==> config.mk <==
export PLATFORM = ihp-sg13g2
export DESIGN_NAME = multicycle_control_fsm_flat
export DESIGN_NICKNAME = d
export VERILOG_FILES = /design/src/rtl/multicycle_control_fsm_if.sv /design/src/rtl/multicycle_control_fsm.sv /design/src/flat_wrapper.sv
export SDC_FILE = /design/constraint.sdc
export NUM_CORES = 1
export LEC_CHECK = 0
export ABC_AREA = 0
export BUFFER_PORTS_ARGS = -buffer_cell sg13g2_buf_2
export CORE_UTILIZATION = 45
export DETAILED_ROUTE_END_ITERATION = 10
export PLACE_DENSITY = 0.7
export SLEW_MARGIN = 20
export SYNTH_ARGS = -nofsm -noshare
export SYNTH_HDL_FRONTEND = slang
export SYNTH_SLANG_ARGS = --single-unit
==> constraint.sdc <==
create_clock -name clk -period 1.5 [get_ports clk]
set_input_delay 0.15 -clock clk [delete_from_list [all_inputs] [get_ports clk]]
set_output_delay 0.15 -clock clk [all_outputs]
set_load 0.01 [all_outputs]
==> src/rtl/multicycle_control_fsm_if.sv <==
// multicycle_control_fsm_if: decode inputs and datapath control bundle for the multicycle control FSM
interface multicycle_control_fsm_if #(
    parameter int OP_SIZE   = 6,
    parameter int CNT_WIDTH = 32
);
    logic [OP_SIZE-1:0]   opcode;
    logic                 mem_ready;
    logic                 pcWrite;
    logic                 pcWriteCond;
    logic                 memGetData;
    logic                 memRead;
    logic                 memWrite;
    logic                 irWrite;
    logic                 regWrite;
    logic [1:0]           regWriteDataSel;
    logic                 aluSrcA;
    logic [1:0]           aluSrcB;
    logic [3:0]           aluOP;
    logic [1:0]           pcSrc;
    logic                 halted;
    logic                 illegal;
    logic [CNT_WIDTH-1:0] retired;
    modport master (
        input  opcode, mem_ready,
        output pcWrite, pcWriteCond, memGetData, memRead, memWrite, irWrite, regWrite,
               regWriteDataSel, aluSrcA, aluSrcB, aluOP, pcSrc, halted, illegal, retired
    );
    modport slave (
        output opcode, mem_ready,
        input  pcWrite, pcWriteCond, memGetData, memRead, memWrite, irWrite, regWrite,
               regWriteDataSel, aluSrcA, aluSrcB, aluOP, pcSrc, halted, illegal, retired
    );
endinterface

==> src/rtl/multicycle_control_fsm.sv <==
// multicycle_control_fsm: fetch/decode/execute/memory/writeback sequencer driving every datapath select and strobe
module multicycle_control_fsm #(
    parameter int         OP_SIZE   = 6,
    parameter int         CNT_WIDTH = 32,
    parameter logic [3:0] ALU_ADD   = 4'h0,
    parameter logic [3:0] ALU_SUB   = 4'h1
) (
    input logic clk,
    input logic rst_n,
    multicycle_control_fsm_if.master bus
);
    typedef enum logic [3:0] {
        FETCH, DECODE, MEM_ADDR, MEM_READ, MEM_WB, MEM_WRITE,
        EXECUTE, ALU_WB, BRANCH, JUMP, LI_WB, HALT
    } stateT;

    localparam logic [OP_SIZE-1:0] OP_ADDI  = OP_SIZE'(6'h10);
    localparam logic [OP_SIZE-1:0] OP_LOAD  = OP_SIZE'(6'h20);
    localparam logic [OP_SIZE-1:0] OP_STORE = OP_SIZE'(6'h21);
    localparam logic [OP_SIZE-1:0] OP_BEQ   = OP_SIZE'(6'h30);
    localparam logic [OP_SIZE-1:0] OP_JUMP  = OP_SIZE'(6'h38);
    localparam logic [OP_SIZE-1:0] OP_LI    = OP_SIZE'(6'h3C);
    localparam logic [OP_SIZE-1:0] OP_HALT  = OP_SIZE'(6'h3F);

    stateT                state, next;
    logic [OP_SIZE-1:0]   opReg;
    logic                 badOp;
    logic                 illegalReg;
    logic [CNT_WIDTH-1:0] retiredCnt;
    logic                 decR, latR;

    assign decR        = bus.opcode[OP_SIZE-1:4] == '0;
    assign latR        = opReg[OP_SIZE-1:4] == '0;
    assign bus.illegal = illegalReg;
    assign bus.retired = retiredCnt;

    always_ff @(posedge clk) begin
        if (!rst_n) begin
            state      <= FETCH;
            opReg      <= '0;
            illegalReg <= 1'b0;
            retiredCnt <= '0;
        end else begin
            state <= next;
            if (state == DECODE) opReg <= bus.opcode;
            if (badOp) illegalReg <= 1'b1;
            if (state != FETCH && next == FETCH) retiredCnt <= retiredCnt + CNT_WIDTH'(1);
        end
    end

    // Everything is forced low while rst_n is held so an in-flight RAM access drops at once.
    always_comb begin
        next                = state;
        badOp               = 1'b0;
        bus.pcWrite         = 1'b0;
        bus.pcWriteCond     = 1'b0;
        bus.memGetData      = 1'b0;
        bus.memRead         = 1'b0;
        bus.memWrite        = 1'b0;
        bus.irWrite         = 1'b0;
        bus.regWrite        = 1'b0;
        bus.regWriteDataSel = 2'b00;
        bus.aluSrcA         = 1'b0;
        bus.aluSrcB         = 2'b00;
        bus.aluOP           = 4'h0;
        bus.pcSrc           = 2'b00;
        bus.halted          = 1'b0;
        if (rst_n) begin
            case (state)
                FETCH: begin
                    bus.memRead = 1'b1;
                    bus.aluSrcB = 2'b01;
                    bus.aluOP   = ALU_ADD;
                    bus.irWrite = bus.mem_ready;
                    bus.pcWrite = bus.mem_ready;
                    next        = bus.mem_ready ? DECODE : FETCH;
                end
                DECODE: begin
                    bus.aluSrcB = 2'b11;
                    bus.aluOP   = ALU_ADD;
                    next        = (decR || bus.opcode == OP_ADDI) ? EXECUTE :
                                  (bus.opcode == OP_LOAD || bus.opcode == OP_STORE) ? MEM_ADDR :
                                  bus.opcode == OP_BEQ ? BRANCH :
                                  bus.opcode == OP_JUMP ? JUMP :
                                  bus.opcode == OP_LI ? LI_WB : HALT;
                    badOp       = next == HALT && bus.opcode != OP_HALT;
                end
                MEM_ADDR: begin
                    bus.aluSrcA = 1'b1;
                    bus.aluSrcB = 2'b10;
                    bus.aluOP   = ALU_ADD;
                    next        = opReg == OP_LOAD ? MEM_READ : MEM_WRITE;
                end
                MEM_READ: begin
                    bus.memGetData = 1'b1;
                    bus.memRead    = 1'b1;
                    next           = bus.mem_ready ? MEM_WB : MEM_READ;
                end
                MEM_WB: begin
                    bus.regWrite        = 1'b1;
                    bus.regWriteDataSel = 2'b01;
                    next                = FETCH;
                end
                MEM_WRITE: begin
                    bus.memGetData = 1'b1;
                    bus.memWrite   = 1'b1;
                    next           = bus.mem_ready ? FETCH : MEM_WRITE;
                end
                EXECUTE: begin
                    bus.aluSrcA = 1'b1;
                    bus.aluSrcB = latR ? 2'b00 : 2'b10;
                    bus.aluOP   = latR ? opReg[3:0] : ALU_ADD;
                    next        = ALU_WB;
                end
                ALU_WB: begin
                    bus.regWrite = 1'b1;
                    bus.aluOP    = latR ? opReg[3:0] : ALU_ADD;
                    next         = FETCH;
                end
                BRANCH: begin
                    bus.aluSrcA     = 1'b1;
                    bus.aluOP       = ALU_SUB;
                    bus.pcWriteCond = 1'b1;
                    bus.pcSrc       = 2'b01;
                    next            = FETCH;
                end
                JUMP: begin
                    bus.pcWrite = 1'b1;
                    bus.pcSrc   = 2'b10;
                    next        = FETCH;
                end
                LI_WB: begin
                    bus.regWrite        = 1'b1;
                    bus.regWriteDataSel = 2'b10;
                    next                = FETCH;
                end
                HALT:    bus.halted = 1'b1;
                default: next = FETCH;
            endcase
        end
    end
endmodule

==> src/flat_wrapper.sv <==
// flat-port wrapper written by rule: the top's interface ports become plain ports
module multicycle_control_fsm_flat 
#(
    parameter int         OP_SIZE   = 6,
    parameter int         CNT_WIDTH = 32,
    parameter logic [3:0] ALU_ADD   = 4'h0,
    parameter logic [3:0] ALU_SUB   = 4'h1
)
  (clk, rst_n, bus_opcode, bus_mem_ready, bus_pcWrite, bus_pcWriteCond, bus_memGetData, bus_memRead, bus_memWrite, bus_irWrite, bus_regWrite, bus_regWriteDataSel, bus_aluSrcA, bus_aluSrcB, bus_aluOP, bus_pcSrc, bus_halted, bus_illegal, bus_retired);
  multicycle_control_fsm_if #(.OP_SIZE(OP_SIZE), .CNT_WIDTH(CNT_WIDTH)) bus_i ();
  input logic clk;
  input logic rst_n;
  input wire logic [$bits(bus_i.opcode)-1:0] bus_opcode;
  input wire logic [$bits(bus_i.mem_ready)-1:0] bus_mem_ready;
  output wire logic [$bits(bus_i.pcWrite)-1:0] bus_pcWrite;
  output wire logic [$bits(bus_i.pcWriteCond)-1:0] bus_pcWriteCond;
  output wire logic [$bits(bus_i.memGetData)-1:0] bus_memGetData;
  output wire logic [$bits(bus_i.memRead)-1:0] bus_memRead;
  output wire logic [$bits(bus_i.memWrite)-1:0] bus_memWrite;
  output wire logic [$bits(bus_i.irWrite)-1:0] bus_irWrite;
  output wire logic [$bits(bus_i.regWrite)-1:0] bus_regWrite;
  output wire logic [$bits(bus_i.regWriteDataSel)-1:0] bus_regWriteDataSel;
  output wire logic [$bits(bus_i.aluSrcA)-1:0] bus_aluSrcA;
  output wire logic [$bits(bus_i.aluSrcB)-1:0] bus_aluSrcB;
  output wire logic [$bits(bus_i.aluOP)-1:0] bus_aluOP;
  output wire logic [$bits(bus_i.pcSrc)-1:0] bus_pcSrc;
  output wire logic [$bits(bus_i.halted)-1:0] bus_halted;
  output wire logic [$bits(bus_i.illegal)-1:0] bus_illegal;
  output wire logic [$bits(bus_i.retired)-1:0] bus_retired;
  assign bus_i.opcode = bus_opcode;
  assign bus_i.mem_ready = bus_mem_ready;
  assign bus_pcWrite = bus_i.pcWrite;
  assign bus_pcWriteCond = bus_i.pcWriteCond;
  assign bus_memGetData = bus_i.memGetData;
  assign bus_memRead = bus_i.memRead;
  assign bus_memWrite = bus_i.memWrite;
  assign bus_irWrite = bus_i.irWrite;
  assign bus_regWrite = bus_i.regWrite;
  assign bus_regWriteDataSel = bus_i.regWriteDataSel;
  assign bus_aluSrcA = bus_i.aluSrcA;
  assign bus_aluSrcB = bus_i.aluSrcB;
  assign bus_aluOP = bus_i.aluOP;
  assign bus_pcSrc = bus_i.pcSrc;
  assign bus_halted = bus_i.halted;
  assign bus_illegal = bus_i.illegal;
  assign bus_retired = bus_i.retired;
  multicycle_control_fsm #(.OP_SIZE(OP_SIZE), .CNT_WIDTH(CNT_WIDTH), .ALU_ADD(ALU_ADD), .ALU_SUB(ALU_SUB)) u_core (.clk(clk), .rst_n(rst_n), .bus(bus_i));
endmodule
==> ihp-sg13g2_excerpts/config.mk <==
# Some lines of ihp-sg13g2/config.mk
# A value set with ?= is a default, which the design's own settings replace.
export DONT_USE_CELLS += \
sg13g2_lgcp_1 \
sg13g2_sighold \
sg13g2_slgcp_1 \
sg13g2_dfrbp_2
export CORE_MARGIN ?= 17.5
export PLACE_DENSITY ?= 0.65
export MIN_ROUTING_LAYER    ?= Metal2
export MAX_ROUTING_LAYER    ?= Metal5
==> ihp-sg13g2_excerpts/tech.lef <==
# Some lines of ihp-sg13g2/lef/sg13g2_tech.lef
LAYER Metal1
  TYPE ROUTING ;
  DIRECTION HORIZONTAL ;
  PITCH 0.42 ;
  WIDTH 0.16 ;
END Metal1
LAYER Metal2
  TYPE ROUTING ;
  DIRECTION VERTICAL ;
  PITCH 0.48 ;
  WIDTH 0.20 ;
END Metal2
LAYER Metal3
  TYPE ROUTING ;
  DIRECTION HORIZONTAL ;
  PITCH 0.42 ;
  WIDTH 0.20 ;
END Metal3
LAYER Metal4
  TYPE ROUTING ;
  DIRECTION VERTICAL ;
  PITCH 0.48 ;
  WIDTH 0.20 ;
END Metal4
LAYER Metal5
  TYPE ROUTING ;
  DIRECTION HORIZONTAL ;
  PITCH 0.42 ;
  WIDTH 0.20 ;
END Metal5
# Some lines of ihp-sg13g2/lef/sg13g2_stdcell.lef
SITE CoreSite
  CLASS CORE ;
  SIZE 0.48 BY 3.78 ;
END CoreSite
==> ihp-sg13g2_excerpts/setRC.tcl <==
# Some lines of ihp-sg13g2/setRC.tcl
# Resistance in kohm and capacitance in pF, per um of wire. Final timing uses extracted values instead.
set_layer_rc -layer Metal2 -resistance 2.53519E-03 -capacitance 1.69121E-04
set_layer_rc -layer Metal3 -resistance 1.54329E-03 -capacitance 1.82832E-04
set_layer_rc -layer Metal4 -resistance 6.31424E-04 -capacitance 1.66454E-04
set_layer_rc -layer Metal5 -resistance 6.84051E-04 -capacitance 8.57431E-05
set_wire_rc -signal -resistance 2.07259E-03 -capacitance 1.73072E-04
set_wire_rc -clock -resistance 2.48603E-03 -capacitance 1.44812E-04
==> ihp-sg13g2_excerpts/cells.lib <==
/* An excerpt, not the whole library; the values are those that the flow read. Cells: for some kinds
   of gate, the type with the most total area after synthesis (run 1). Some cells of the worst setup
   path after synthesis (run 1) are included. Some of that path's arcs have their delay table, with
   only the index points near the path's slews and loads. Of an arc's conditions, only those that
   set its delay on the path are kept. Further tables are examples, with their first few index
   points only. Other cells, attributes and tables are omitted. */
/* ihp-sg13g2/lib/sg13g2_stdcell_typ_1p20V_25C.lib */
library (sg13g2_stdcell_typ_1p20V_25C) {
  delay_model : table_lookup;
  capacitive_load_unit (1,pf);
  leakage_power_unit : "1pW";
  time_unit : "1ns";
  voltage_unit : "1V";
  nom_temperature : 25;
  nom_voltage : 1.2;
  operating_conditions (sg13g2_stdcell_typ_1p20V_25C) {
    process : 1;
    temperature : 25;
    voltage : 1.2;
  }
  power_lut_template (POWER_7x7ds1) {
    variable_1 : input_transition_time;
    variable_2 : total_output_net_capacitance;
  }
  lu_table_template (TIMING_DELAY_7x7ds1) {
    variable_1 : input_net_transition;
    variable_2 : total_output_net_capacitance;
  }
  power_lut_template (passive_POWER_7x1ds1) {
    variable_1 : input_transition_time;
  }
  cell (sg13g2_a221oi_1) {
    area : 14.5152;
    pin (Y) {
      direction : "output";
      function : "!((A1*A2)+(B1*B2)+C1)";
      timing () {
        related_pin : "A1";
        timing_sense : negative_unate;
        timing_type : combinational;
        when : "(A2 * B1 * !B2 * !C1)";
        cell_rise (TIMING_DELAY_7x7ds1) {
          index_1 ("0.0966, 0.174");
          index_2 ("0.001, 0.0234");
          values ( \
            "0.135137, 0.3378", \
            "0.154811, 0.360753" \
          );
        }
      }
    }
    pin (A1) {
      direction : "input";
      capacitance : 0.00296655;
    }
    pin (A2) {
      direction : "input";
      capacitance : 0.00300247;
    }
    pin (B1) {
      direction : "input";
      capacitance : 0.00292453;
    }
    pin (B2) {
      direction : "input";
      capacitance : 0.00302059;
    }
    pin (C1) {
      direction : "input";
      capacitance : 0.0028559;
    }
  }
  cell (sg13g2_and2_1) {
    area : 9.072;
    cell_leakage_power : 137.61;
    pin (X) {
      direction : "output";
      function : "(A*B)";
    }
    pin (A) {
      direction : "input";
      capacitance : 0.00254256;
    }
    pin (B) {
      direction : "input";
      capacitance : 0.00253612;
    }
  }
  cell (sg13g2_and4_1) {
    area : 14.5152;
    pin (X) {
      direction : "output";
      function : "(A*B*C*D)";
      timing () {
        related_pin : "D";
        timing_sense : positive_unate;
        timing_type : combinational;
        cell_rise (TIMING_DELAY_7x7ds1) {
          index_1 ("0.0186, 0.0966, 0.174");
          index_2 ("0.001, 0.0234");
          values ( \
            "0.139669, 0.222515", \
            "0.167619, 0.250848", \
            "0.188147, 0.272422" \
          );
        }
      }
    }
    pin (A) {
      direction : "input";
      capacitance : 0.00236977;
    }
    pin (B) {
      direction : "input";
      capacitance : 0.00249579;
    }
    pin (C) {
      direction : "input";
      capacitance : 0.00249119;
    }
    pin (D) {
      direction : "input";
      capacitance : 0.00249915;
    }
  }
  cell (sg13g2_buf_8) {
    area : 23.5872;
    pin (X) {
      direction : "output";
      function : "A";
      timing () {
        related_pin : "A";
        timing_sense : positive_unate;
        timing_type : combinational;
        cell_fall (TIMING_DELAY_7x7ds1) {
          index_1 ("0.0186, 0.0966, 0.174");
          index_2 ("0.001, 0.1872, 0.312");
          values ( \
            "0.0630408, 0.128584, 0.164302", \
            "0.100198, 0.166951, 0.202729", \
            "0.124937, 0.193854, 0.229647" \
          );
        }
      }
    }
    pin (A) {
      direction : "input";
      capacitance : 0.00856578;
    }
  }
  cell (sg13g2_dfrbpq_1) {
    area : 48.9888;
    cell_leakage_power : 510.516;
    pin (Q) {
      direction : "output";
      function : "IQ";
    }
    pin (CLK) {
      direction : "input";
      capacitance : 0.00276968;
      internal_power () {
        rise_power (passive_POWER_7x1ds1) {
          index_1 ("0.0186, 0.0966");
          values ( \
            "0.0110468, 0.0106605" \
          );
        }
      }
    }
    pin (D) {
      direction : "input";
      capacitance : 0.00141962;
    }
    pin (RESET_B) {
      direction : "input";
      capacitance : 0.00508666;
    }
    ff (IQ,IQN) {
      clear : "RESET_B'";
      clocked_on : "CLK";
      next_state : "D";
    }
  }
  cell (sg13g2_mux2_1) {
    area : 18.144;
    cell_leakage_power : 246.339;
    pin (X) {
      direction : "output";
      function : "(!S*A0)+(S*A1)";
      timing () {
        related_pin : "S";
        timing_sense : negative_unate;
        timing_type : combinational;
        when : "(A0 * !A1)";
        cell_fall (TIMING_DELAY_7x7ds1) {
          index_1 ("0.0186, 0.0966, 0.174");
          index_2 ("0.001, 0.0234, 0.039");
          values ( \
            "0.138607, 0.204684, 0.240811", \
            "0.171992, 0.237997, 0.274246", \
            "0.193266, 0.259153, 0.295551" \
          );
        }
      }
      internal_power () {
        related_pin : "S";
        rise_power (POWER_7x7ds1) {
          index_1 ("0.0186, 0.0966");
          index_2 ("0.001, 0.0234");
          values ( \
            "0.00907677, 0.00945737", \
            "0.00898543, 0.00934673" \
          );
        }
      }
    }
    pin (A0) {
      direction : "input";
      capacitance : 0.00278055;
    }
    pin (A1) {
      direction : "input";
      capacitance : 0.00288461;
    }
    pin (S) {
      direction : "input";
      capacitance : 0.00505031;
    }
  }
  cell (sg13g2_nor2_1) {
    area : 7.2576;
    cell_leakage_power : 82.9235;
    pin (Y) {
      direction : "output";
      function : "!(A+B)";
    }
    pin (A) {
      direction : "input";
      capacitance : 0.00304068;
    }
    pin (B) {
      direction : "input";
      capacitance : 0.00291906;
    }
  }
  cell (sg13g2_nor2b_1) {
    area : 9.072;
    pin (Y) {
      direction : "output";
      function : "!(A+!B_N)";
      timing () {
        related_pin : "B_N";
        timing_sense : positive_unate;
        timing_type : combinational;
        cell_fall (TIMING_DELAY_7x7ds1) {
          index_1 ("0.0186, 0.0966, 0.174");
          index_2 ("0.001, 0.0234, 0.039");
          values ( \
            "0.0589287, 0.112919, 0.147915", \
            "0.0923238, 0.147495, 0.182569", \
            "0.113054, 0.169206, 0.204346" \
          );
        }
      }
    }
    pin (A) {
      direction : "input";
      capacitance : 0.00292348;
    }
    pin (B_N) {
      direction : "input";
      capacitance : 0.00226593;
    }
  }
}
After elaboration in Yosys (flattened, before gate mapping)
Index checks and enable logic that the tools add are counted.

Input bits: 9. Register bits after elaboration: 43. Word-level logic and storage cells: 80. Output and inout port bits: 52.

Reductions and logical operators: 14. Muxes and demuxes: 41. Equal/unequal tests: 20. Add/sub/neg operators: 1.

Operators by type and width (count): 6-bit equality test, second input constant (6); 32-bit by 1-bit adder with 32-bit output, second input constant (1); 4-bit two-way mux (7); 4-bit case mux with 7 select lines (1); 1-bit two-way mux (21); 4-bit equality test, second input constant (5); 4-bit by 3-bit equality test with 1-bit output, second input constant (4); 3-bit two-way mux (3); 4-bit by 2-bit equality test with 1-bit output, second input constant (2); 4-bit logical NOT (2); 2-bit two-way mux (4); 2-bit case mux with 2 select lines (2); 2-bit case mux with 4 select lines (1); 4-bit case mux with 2 select lines (1); 6-bit by 5-bit equality test with 1-bit output, second input constant (1); 6-bit inequality test, second input constant (1); 2-bit OR reduction (3); 3-bit OR reduction (2); 4-bit by 1-bit equality test with 1-bit output, second input constant (1); 2-bit logical NOT (2); 4-bit nonzero test (1); 1-bit logical AND (2); 1-bit logical OR (2); 1-bit case mux with 2 select lines (1).

Logic depth before layout (Yosys ltp)
Gate-level depths: netlist (run 1).

Depth in word-level cells: 10. Gate-level depth with buffers: 9. Depth with buffers taken out: 7.

Worst setup path after synthesis (run 1)
No wires, ideal clock.

Kind: reg2reg. Start: register u_core.state[2]. End: register u_core.retiredCnt[3], in the netlist u_core.bus.retired[3]. Path slack: -0.008 ns. Cell stages (with the launch flop): 10. Clock period less this slack: 1.508 ns. Arrival: 1.386 ns. Buffers on the path: 2. Cell sequence: dfrbpq_1 > buf_8 > nor2b_1 > mux2_1 > a221oi_1 > nand4_1 > a221oi_1 > buf_2 > and4_1 > mux2_1.

Cells in the longest elaborated chain, start to end: 5.

RTL lines: start, declared (RTL line multicycle_control_fsm.sv:25) `stateT state, next;`; start signal, assigned (RTL line multicycle_control_fsm.sv:44) `state <= next;`; 4-bit equality test, or another cell as far along (RTL line multicycle_control_fsm.sv:69) `case (state)`; 4-bit case mux with 7 select lines (RTL line multicycle_control_fsm.sv:69); 4-bit two-way mux (RTL line multicycle_control_fsm.sv:68) `if (rst_n) begin`; 4-bit logical NOT (RTL line multicycle_control_fsm.sv:47) `if (state != FETCH && next == FETCH) retiredCnt <= retiredCnt + CNT_WIDTH'(1);`; 1-bit logical AND * (RTL line multicycle_control_fsm.sv:47); end signal, assigned (RTL line multicycle_control_fsm.sv:47); end, declared (RTL line multicycle_control_fsm.sv:29) `logic [CNT_WIDTH-1:0] retiredCnt;`.

Mark *: on every way between the ends. The rest lies on a longest branch, timed or not. A chain may end at the register's enable or synchronous reset.

Worst setup path after layout (run 1)
Start: register u_core.opReg[5]. End: register u_core.retiredCnt[11], in the netlist u_core.bus.retired[11].

Cells in the longest elaborated chain, start to end: 6.

RTL lines: start, declared (RTL line multicycle_control_fsm.sv:26) `logic [OP_SIZE-1:0] opReg;`; start signal, assigned (RTL line multicycle_control_fsm.sv:45) `if (state == DECODE) opReg <= bus.opcode;`; 6-bit equality test (RTL line multicycle_control_fsm.sv:92) `next = opReg == OP_LOAD ? MEM_READ : MEM_WRITE;`; 3-bit two-way mux (RTL line multicycle_control_fsm.sv:92); 4-bit case mux with 7 select lines (RTL line multicycle_control_fsm.sv:69); 4-bit two-way mux (RTL line multicycle_control_fsm.sv:68); 4-bit logical NOT (RTL line multicycle_control_fsm.sv:47); 1-bit logical AND (RTL line multicycle_control_fsm.sv:47).

Every way passes these cells.

The excerpt's cells in the synthesized netlist (run 1)
Cells by type: dfrbpq_1 (count 43, area 2106.5 um^2); mux2_1 (count 31, area 562.5 um^2); and2_1 (count 39, area 353.8 um^2); nor2_1 (count 44, area 319.3 um^2); and4_1 (count 12, area 174.2 um^2); nor2b_1 (count 8, area 72.6 um^2); buf_8 (count 2, area 47.2 um^2); a221oi_1 (count 2, area 29.0 um^2); other types (21) (count 167, area 1529.4 um^2); all cells (count 348, area 5194.5 um^2).

Worst setup path after synthesis (run 1), arc by arc
No wires, ideal clock.

Kind: reg2reg. Clock arrival at the launching flip-flop: 0.0000 ns.

Arcs: dfrbpq_1 (arc CLK to Q, transitions rise to fall, input transition 0.0000 ns, fanout 1, load 0.0084 pF, arc delay 0.1635 ns, output arrival 0.1635 ns); buf_8 (arc A to X, transitions fall to fall, input transition 0.0358 ns, fanout 9, load 0.0243 pF, arc delay 0.0795 ns, output arrival 0.2429 ns); nor2b_1 (arc B_N to Y, transitions fall to fall, input transition 0.0252 ns, fanout 2, load 0.0058 pF, arc delay 0.0733 ns, output arrival 0.3163 ns); mux2_1 (arc A0 to X, transitions fall to fall, input transition 0.0322 ns, fanout 1, load 0.0030 pF, arc delay 0.1092 ns, output arrival 0.4254 ns); a221oi_1 (arc B2 to Y, transitions fall to rise, input transition 0.0354 ns, fanout 2, load 0.0062 pF, arc delay 0.1600 ns, output arrival 0.5854 ns); nand4_1 (arc B to Y, transitions rise to fall, input transition 0.1469 ns, fanout 3, load 0.0084 pF, arc delay 0.1723 ns, output arrival 0.7577 ns); a221oi_1 (arc A1 to Y, transitions fall to rise, input transition 0.1393 ns, fanout 1, load 0.0027 pF, arc delay 0.1612 ns, output arrival 0.9189 ns); buf_2 (arc A to X, transitions rise to rise, input transition 0.1136 ns, fanout 9, load 0.0283 pF, arc delay 0.1415 ns, output arrival 1.0604 ns); and4_1 (arc D to X, transitions rise to rise, input transition 0.0704 ns, fanout 1, load 0.0051 pF, arc delay 0.1734 ns, output arrival 1.2338 ns); mux2_1 (arc S to X, transitions rise to fall, input transition 0.0480 ns, fanout 1, load 0.0014 pF, arc delay 0.1525 ns, output arrival 1.3863 ns).

Arrival: 1.3863 ns. Data required time: 1.3782 ns. Path slack: -0.0080 ns.

==> results by group, run 1 <==
Setup path
  – Critical Path Sink Type: register
  – Critical-path maximum fanout: 8
  – Worst EP arrival: about 1800 ps
  – Worst Setup Path Type: register to register
  – Required @ worst endpoint: between 1500 and 2000 ps
  – Critical Path Source Type: register
  – R2R Setup Slk: -130 ps

Clock tree
  – Clock transition at path regs: approximately 50 ps
  – Clock Root Buffer: buf_4
  – Clk Latency, worst-skew pair: approximately 230 ps
  – TritonCTS clock tree: done
  – H-tree depth: 3
  – CTS buffer count: 9
  – CTS max path bufs: 2
  – Clock Sinks: 43

Timing
  – RSZ-0062 raised after global routing: yes
  – Hold Violations, Final: 0
  – Final worst slack: -133 ps
  – Max-slew violation count: 0
  – Slew @ Worst Pin: slightly below 200 ps
  – Relative slew margins: between 90% and 100%
  – Tmin final: around 1600 ps
  – Layout Skew: around 9.3 ps
  – Final setup viols: 28
  – Max-fanout violation count: 0
  – TNS Setup: -2090 ps
  – Crit share post-route: 109%
  – F_max: ~600 MHz

Power
  – Design Power: around 2.6 mW
  – VDD IR max: roughly 3800 uV
  – Leak pwr: 292 nW
  – Power per cell area: about 360 nW/um^2

Floorplanning
  – Initial core utilization: 45.9%
  – Core area: about 11000 sq um
  – Die Ht: between 100 and 150 um
  – Die area: between 20000 and 25000 sq um
  – Rows: 28
  – Tapcells: 0
  – DIE WIDTH: about 140 um
  – # IOs: ~60

Synthesis
  – Synthesized area per cell: 14.9 sq um
  – Warnings from Yosys: 1
  – Register bit total from synthesis: 43
  – Distinct cell type count after synthesis: 29
  – Synth Cell Area: 5190 sq um
  – Register area share after synthesis: between 40% and 50%
  – Gate Count Post-Synth: around 350
  – Post-synth top area cell: dfrbpq_1
  – Yosys top cell area share: about 41%
  – Top post-synthesis cells by area: dfrbpq_1, mux2_1, and2_1

Drt
  – DRT iter0 DRCs: 220
  – Avg WL per Cell: about 23 um
  – Antenna violation net count after detailed routing: 0
  – Total number of vias: between 3k and 4k
  – Drt drc: 0
  – DRT Wirelength: 12300 um
  – Via density: about 5.6
  – 1st-pass router iterations: 4

Layout
  – Final Util: between 60 and 70%
  – Layout cell share with drive strength beyond 1: 25.2%
  – Most frequent cells in the layout: buf_1, buf_2, nor2_1, tiehi, dfrbpq_1
  – Fin nets: 553
  – Post-Layout Inst Area: 7270 sq um
  – Ant diodes: 0
  – Layout area overhead: 40.0%
  – Leading cell type in the layout, fill and taps excluded: buf_1

Global route
  – GR peak layer: Metal2
  – Global routing usage on Metal2: a little over a fifth
  – Vias in the first global route: around 3.1k
  – Overflow after GRT: 0
  – Pin count of the biggest net entering global routing: 9
  – GRT Metal3 Usage: around an eighth
  – Global-route wire length before repair: just under 20000 um
  – Initial antenna violation count: 0
  – Global routing usage on Metal4: less than 1%
  – Total GRT Usage: 8.38%

Min path
  – Worst min path class: input pin to register

Place
  – Pre-CTS setup slack: -157 ps
  – DPL Wire Length: 9100 um
  – Port Buf Inserts: 60
  – RD Place Congestion: 0.472
  – Area after DPL: ~6600 sq um

Outcome
  – Violated checks: negative setup slack
  – Outcome: complete, but fails checks

Flow run
  – Max-Cap Viols: 0
cell type report:
cell class,instances,area [sq um]
sequential,43,2110
timing repair buffer,165,1550
fill,602,4060
clock buffer,9,131
inverter,8,43.5
tie,43,312
clock inverter,5,27.2
multi-input combinational,274,3100
synthesized netlist by cell type (all sizes together):
| cell type | number |
|---|---|
| and3 | 6 |
| nand3b | 1 |
| a22oi | 3 |
| nor3 | 15 |
| mux2 | 31 |
| nor2 | 44 |
| or3 | 1 |
| a21o | 6 |
| nand2 | 31 |
| a21oi | 16 |
| o21ai | 4 |
| dfrbpq | 43 |
| tiehi | 1 |
| buf | 22 |
| inv | 8 |
| and4 | 12 |
| nand4 | 12 |
| and2 | 39 |
| nand3 | 14 |
| nor4 | 13 |
| or4 | 2 |
| nor2b | 8 |
| nand2b | 7 |
| a221oi | 2 |
| xnor2 | 2 |
| xor2 | 1 |
| or2 | 4 |
worst paths after layout:
| path | start | cells after the start | end |
|---|---|---|---|
| setup / recovery | u_core.opReg[5] | 9 | u_core.bus.retired[11] |
| hold / removal | bus_opcode[0] | 4 | u_core.opReg[0] |
| setup reg to reg | u_core.opReg[5] | 9 | u_core.bus.retired[11] |
| hold reg to reg | u_core.bus.illegal | 2 | u_core.bus.illegal |
cells by family after synthesis:
| logic type | share of synthesized area, % |
|---|---|
| xor+xnor | 0.838 |
| buf+inv | 4.72 |
| other cells | 0.140 |
| mux | 10.8 |
| compound gates | 6.15 |
| flops | 40.6 |
| simple gates | 36.8 |
power breakdown:
group	total [mW]	internal [mW]	switching [mW]
clock	0.509	0.231	0.278
sequential	1.60	1.58	0.0128
combinational	0.530	0.240	0.290
per-stage QoR:
| step | hold slack (ps) | instances |
|---|---|---|
| after floorplan | 256 | 390 |
| final | 171 | 547 |
| after detailed placement | 285 | 519 |
| after global placement | 285 | 519 |
| after global routing | 154 | 547 |
| after CTS | 157 | 537 |
per-layer routing:
| layer | vias up | wire length (um) |
|---|---|---|
| Metal2 | 1366 | 6750 |
| Metal5 | - | 26 |
| Metal4 | 4 | 483 |
| Metal3 | 74 | 5060 |
| Metal1 | 1606 | - |
registers in the layout (all words and copies together) (netlist names):
register and cells:
u_core.bus.retired 32, u_core.opReg 6, u_core.bus.illegal 1, u_core.state 4
what timing repair did:
| item | 4_1_cts | 5_1_grt |
|---|---|---|
| pin swaps | 19 | 25 |
| gates resized for setup | 37 | 29 |
| setup buffers | 4 | 12 |
| hold endpoints to repair | 0 | 0 |
| hold buffers | 0 | 0 |
| setup endpoints to repair | 30 | 34 |
critical path: stages (launching register included):
cell and delay (ps):
dfrbpq_1 190, nor2b_2 120, nand3_1 110, a221oi_1 210, nand4_1 230, and2_2 170, buf_8 100, buf_8 80
nor4_2 120, mux2_1 190
No activity file was read; power rests on OpenSTA's default activity.
==> run 2: changes to the inputs <==
CTS_BUF_LIST = sg13g2_buf_2   (was default)
==> results by group, run 2 (synthesis gave the netlist of run 1 again) <==
Setup path
  – Family with the most delay on the worst path: simple AND/OR/NAND/NOR gates (unchanged)
  – Crit Reg-Reg Endpoint: u_core.bus.retired[12] (was u_core.bus.retired[11])
  – Critical-path maximum fanout: 7 (was 8)
  – Worst Setup Path Type: register to register (unchanged)
  – Worst r2r src: u_core.state[2] (was u_core.opReg[5])
  – FF-to-FF path depth: 11 (was 9)
  – Required @ worst endpoint: 1640 ps (was 1610 ps)
  – R2R Setup Slk: -100 ps (was -130 ps)
  – Critical Path Source Type: register (unchanged)
  – Worst EP arrival: 1740 ps (was 1750 ps)
  – Max incr delay on CP: 240 ps (was 230 ps)
  – Crit path from: u_core.state[2] (was u_core.opReg[5])
  – Most used cell along the critical path: buf_1 (was buf_8)
  – Worst path bufs/invs: 4 (was 2)
  – Slowest cell on crit path: dfrbpq_2 (was nand4_1)
  – CP Cell Sequence: buf_1 -> nor2b_1 -> a22oi_1 -> nand2b_1 -> nand4_1 -> buf_1 -> and2_2 -> buf_8 -> buf_2 -> nor4_2 -> mux2_1 (was nor2b_2 -> nand3_1 -> a221oi_1 -> nand4_1 -> and2_2 -> buf_8 -> buf_8 -> nor4_2 -> mux2_1)
  – Critical Path Sink Type: register (unchanged)

Timing
  – Layout Skew: 17.6 ps (was 9.35 ps)
  – Final worst slack: -105 ps (was -133 ps)
  – Max-slew violation count: 0 (unchanged)
  – Tmin final: 1600 ps (was 1630 ps)
  – Hold Violations, Final: 0 (unchanged)
  – Crit share post-route: 107% (was 109%)
  – F_max: 623 MHz (was 612 MHz)
  – Relative slew margins: 92.3% (was 92.2%)
  – TNS Setup: -1660 ps (was -2090 ps)
  – Final setup viols: 30 (was 28)
  – RSZ-0062 raised after global routing: yes (unchanged)
  – Max-fanout violation count: 0 (unchanged)
  – Slew @ Worst Pin: 192 ps (was 196 ps)
  – Hold Worst Slack: 134 ps (was 171 ps)

Drt
  – Total number of vias: 3046 (was 3050)
  – WL Metal3: 5130 um (was 5060 um)
  – Top Metal Used: Metal4 (was Metal5)
  – 1st-pass router iterations: 4 (unchanged)
  – Avg WL per Cell: 22.3 um (was 22.5 um)
  – DRT iter0 DRCs: 253 (was 220)
  – Via density: 5.59 (was 5.58)
  – Metal2 wire length: 6550 um (was 6750 um)
  – DR WL Metal4: 446 um (was 483 um)
  – DRT Wirelength: 12100 um (was 12300 um)
  – Drt drc: 0 (unchanged)
  – Antenna violation net count after detailed routing: 0 (unchanged)

Global route
  – Vias in the first global route: 3083 (was 3116)
  – Total GRT Usage: 8.27% (was 8.38%)
  – Initial antenna violation count: 0 (unchanged)
  – Overflow after GRT: 0 (unchanged)
  – Pin count of the biggest net entering global routing: 9 (unchanged)
  – Global-route wire length before repair: 19200 um (was 19400 um)

Floorplanning
  – # IOs: 61 (unchanged)
  – Initial core utilization: 45.9% (unchanged)
  – Die area: 20300 sq um (unchanged)
  – DIE WIDTH: 142 um (unchanged)
  – Core area: 11300 sq um (unchanged)
  – Tapcells: 0 (unchanged)
  – Rows: 28 (unchanged)
  – Die Ht: 142 um (unchanged)

Place
  – Pre-CTS setup slack: -157 ps (unchanged)
  – Port Buf Inserts: 60 (unchanged)
  – RD Place Congestion: 0.472 (unchanged)
  – DPL Wire Length: 9100 um (unchanged)
  – Area after DPL: 6560 sq um (unchanged)

Clock tree
  – CTS max path bufs: 2 (unchanged)
  – Clk Latency, worst-skew pair: 260 ps (was 230 ps)
  – TritonCTS clock tree: done (unchanged)
  – Clock Sinks: 43 (unchanged)
  – H-tree depth: 3 (unchanged)
  – CTS buffer count: 9 (unchanged)
  – Clock Root Buffer: buf_2 (was buf_4)
  – Clock transition at path regs: 80 ps (was 50 ps)
  – Hold Buf Count CTS: 0 (unchanged)

Layout
  – Layout area overhead: 36.6% (was 40.0%)
  – Post-Layout Inst Area: 7100 sq um (was 7270 sq um)
  – Fin nets: 551 (was 553)
  – Layout cell share with drive strength beyond 1: 24.8% (was 25.2%)
  – Multi-input gate area: 3100 sq um (about the same)
  – Register area: 2110 sq um (about the same)
  – Leading cell type in the layout, fill and taps excluded: buf_2 (was buf_1)
  – Most frequent cells in the layout: buf_2, buf_1, nor2_1, tiehi, dfrbpq_1 (was buf_1, buf_2, nor2_1, tiehi, dfrbpq_1)
  – Fill count: 627 (was 602)
  – Ant diodes: 0 (unchanged)
  – Final Util: 62.6% (was 64.2%)
  – Max reg flops: 32 (unchanged)

Power
  – Leak pwr: 296 nW (was 292 nW)
  – Power per cell area: 347 nW/um^2 (was 362 nW/um^2)
  – VDD IR max: 3800 uV (was 3830 uV)

Outcome
  – Violated checks: negative setup slack (unchanged)
  – Outcome: complete, but fails checks (unchanged)

Flow run
  – Max-Cap Viols: 0 (unchanged)

Min path
  – Hold worst-path end: u_core.opReg[0] (unchanged)
  – Worst min path class: input pin to register (unchanged)
  – Hold depth: 4 (unchanged)
  – Worst hold start: bus_opcode[0] (unchanged)
[run 2: repair_timing]
item	CTS	global route
gates cloned	0	0
gates resized for setup	32	23
pin swaps	23	15
setup buffers	4	9
endpoints found under the setup margin	31	38
[run 2: where the power goes]
group          total (mW)  internal (mW)  switching, mW
logic               0.475          0.201          0.274
clock network       0.399          0.129          0.269
registers            1.59           1.57         0.0134
total                2.46           1.90          0.557
[run 2: metrics by stage]
step | cells | total power [mW]
4_1_cts | 537 | 2.43
6_report | 545 | 2.46
5_1_grt | 545 | 2.57
2_1_floorplan | 390 | 1.84
3_5_place_dp | 519 | 2.00
3_3_place_gp | 519 | 1.99
[run 2: per-layer routing]
layer | up-vias | GRT usage [%]
Metal5 | - | 0
Metal4 | 0 | 0.415
Metal3 | 70 | 12.2
Metal2 | 1374 | 21.6
Metal1 | 1602 | -
[run 2: layout make-up]
type                    instances  area share [%]
multi-input cells             274            43.6
flip-flops and latches         43            29.8
repair buffers                163            20.0
tie cells                      43            4.40
clock buffers                   9            1.15
inverters                       8           0.614
clock inverters                 5           0.384
[run 2: worst max path at each step]
stage	to	slack (ps)	cells past startpoint
4_1_cts	u_core.bus.retired[11]	-70	10
2_1_floorplan	u_core.bus.retired[3]	6	9
3_3_place_gp	u_core.bus.retired[3]	-120	9
5_1_grt	u_core.bus.retired[11]	-220	11
6_report	u_core.bus.retired[12]	-100	11
3_5_place_dp	u_core.bus.retired[3]	-160	9
[run 2: worst register-to-register path, stage by stage, from the launching register on]
cell      delay, ps
dfrbpq_2        240
buf_1           140
nor2b_1          80
a22oi_1          90
nand2b_1        100
nand4_1         150
buf_1           110
and2_2          110
buf_8            90
buf_2            80
nor4_2          100
mux2_1          190
==> run 3: changes to the inputs <==
BUFFER_PORTS_ARGS = default   (was -buffer_cell sg13g2_buf_2)
DONT_BUFFER_PORTS = 1   (was default)
PLACE_DENSITY = default   (was 0.7)
RECOVER_POWER = 25   (was default)
==> results by group, run 3 (synthesis gave the netlist of run 1 again) <==
Clock tree
  – Clock Root Buffer: buf_2 (unchanged)
  – CTS buffer count: 9 (unchanged)
  – TritonCTS clock tree: done (unchanged)
  – Clock Sinks: 43 (unchanged)
  – Clk Latency, worst-skew pair: 270 ps (was 260 ps)
  – CTS max path bufs: 2 (unchanged)
  – H-tree depth: 3 (unchanged)
  – Clock transition at path regs: 70 ps (was 80 ps)

Timing
  – Final worst slack: -135 ps (was -105 ps)
  – Tmin final: 1640 ps (was 1600 ps)
  – Slew @ Worst Pin: 204 ps (was 192 ps)
  – Max-slew violation count: 0 (unchanged)
  – F_max: 612 MHz (was 623 MHz)
  – Hold Violations, Final: 0 (unchanged)
  – Layout Skew: 18.9 ps (was 17.6 ps)
  – Hold Worst Slack: 52.3 ps (was 134 ps)
  – Max-fanout violation count: 0 (unchanged)
  – Crit share post-route: 109% (was 107%)
  – Final setup viols: 28 (was 30)
  – Relative slew margins: 91.8% (was 92.3%)
  – TNS Setup: -2160 ps (was -1660 ps)
  – RSZ-0062 raised after global routing: yes (unchanged)

Min path
  – Worst min path class: input pin to register (unchanged)

Setup path
  – Critical-path maximum fanout: 6 (was 7)
  – Max incr delay on CP: 220 ps (was 240 ps)
  – CP Cell Sequence: nor2b_2 -> mux2_1 -> a221oi_1 -> nand4_1 -> buf_1 -> and2_2 -> buf_8 -> buf_16 -> buf_8 -> nor4_2 -> mux2_1 (was buf_1 -> nor2b_1 -> a22oi_1 -> nand2b_1 -> nand4_1 -> buf_1 -> and2_2 -> buf_8 -> buf_2 -> nor4_2 -> mux2_1)
  – Critical Path Sink Type: register (unchanged)
  – Required @ worst endpoint: 1650 ps (was 1640 ps)
  – Worst Setup Path Type: register to register (unchanged)
  – Worst EP arrival: 1790 ps (was 1740 ps)
  – Slowest cell on crit path: dfrbpq_2 (unchanged)
  – Critical Path Source Type: register (unchanged)

Drt
  – Drt drc: 0 (unchanged)
  – DRT iter0 DRCs: 124 (was 253)
  – 1st-pass router iterations: 5 (was 4)
  – DRT Wirelength: 11200 um (was 12100 um)
  – Avg WL per Cell: 23.0 um (was 22.3 um)
  – Antenna violation net count after detailed routing: 0 (unchanged)
  – Via density: 5.69 (was 5.59)
  – Total number of vias: 2782 (was 3046)

Floorplanning
  – Rows: 28 (unchanged)
  – Die area: 20300 sq um (unchanged)
  – Initial core utilization: 45.9% (unchanged)
  – Core area: 11300 sq um (unchanged)
  – Die Ht: 142 um (unchanged)
  – DIE WIDTH: 142 um (unchanged)
  – # IOs: 61 (unchanged)
  – Tapcells: 0 (unchanged)

Global route
  – Initial antenna violation count: 0 (unchanged)
  – Pin count of the biggest net entering global routing: 39 (was 9)
  – Total GRT Usage: 7.73% (was 8.27%)
  – Vias in the first global route: 2858 (was 3083)
  – Global-route wire length before repair: 17700 um (was 19200 um)
  – Overflow after GRT: 0 (unchanged)

Place
  – RD Place Congestion: 0.482 (was 0.472)
  – DPL Wire Length: 8270 um (was 9100 um)
  – Pre-CTS setup slack: -178 ps (was -157 ps)
  – Area after DPL: 5970 sq um (was 6560 sq um)
  – Port Buf Inserts: 0 (was 60)
  – Placed Instances: 452 (was 519)

Power
  – VDD IR max: 3610 uV (was 3800 uV)
  – Power per cell area: 365 nW/um^2 (was 347 nW/um^2)
  – Design Power: 2.44 mW (was 2.46 mW)
  – Leak pwr: 317 nW (was 296 nW)

Layout
  – Ant diodes: 0 (unchanged)
  – Layout area overhead: 28.5% (was 36.6%)
  – Final Util: 58.9% (was 62.6%)
  – Leading cell type in the layout, fill and taps excluded: buf_1 (was buf_2)
  – Max reg flops: 32 (unchanged)
  – Layout cell share with drive strength beyond 1: 13.9% (was 24.8%)
  – Fin nets: 495 (was 551)
  – Post-Layout Inst Area: 6680 sq um (was 7100 sq um)
  – Final Non-Filler Cells: 489 (was 545)
  – Most frequent cells in the layout: buf_1, nor2_1, tiehi (was buf_2, buf_1, nor2_1, tiehi, dfrbpq_1)

Outcome
  – Violated checks: negative setup slack (unchanged)
  – Outcome: complete, but fails checks (unchanged)

Flow run
  – Max-Cap Viols: 0 (unchanged)
[run 3: cell types whose count changed in the layout (fill, tap and decap cells not counted)]
cell	before	now
buf_2	85	16
nand2_1	27	25
dlygate4sd3_1	0	8
a21o_1	5	6
dfrbpq_1	39	40
buf_8	2	4
nor2b_1	5	6
buf_4	4	5
dfrbpq_2	4	3
buf_1	80	82
nand2_2	4	6
nor2b_2	3	2
a21o_2	1	0
[run 3: final timing paths]
kind / start / to / slack [ps] / cells after the start
setup / recovery: u_core.state[2] / u_core.bus.retired[18] / -140 / 11
hold / removal: rst_n / u_core.bus.retired[4] / 50 / 3
setup reg to reg: u_core.state[2] / u_core.bus.retired[18] / -140 / 11
hold reg to reg: u_core.bus.illegal / u_core.bus.illegal / 340 / 2
[run 3: critical path: cells and delay by family (launching register included)]
family                 cells  cell delay [ps]
buffers and inverters      4              330
flip-flops                 1              220
AO/OA/AOI/OAI              1              170
AND/OR/NAND/NOR            4              500
multiplexers               2              300
[run 3: layer usage]
metal,track usage [%],up-vias,routed length [um]
Metal1,-,1487,-
Metal2,19.4,1224,5960
Metal3,12.1,67,4970
Metal4,0.277,4,285
Metal5,0,-,28
[run 3: layout make-up]
class                      count  area (sq um)
fill                         638          4650
multi-input combinational    274          3100
sequential                    43          2110
timing repair buffer         107          1000
tie                           43           312
clock buffer                   9          81.6
inverter                       8          43.5
clock inverter                 5          27.2
[run 3: power breakdown]
group	internal (mW)	total, mW	switching (mW)
registers	1.57	1.59	0.0140
clock network	0.129	0.398	0.269
logic	0.200	0.455	0.255
[run 3: timing repair]
action	CTS	global route
hold endpoints to repair	7	1
resized for setup	36	14
hold buffers	7	1
setup endpoints to repair	31	37
setup buffers	9	8
pin swaps	15	17
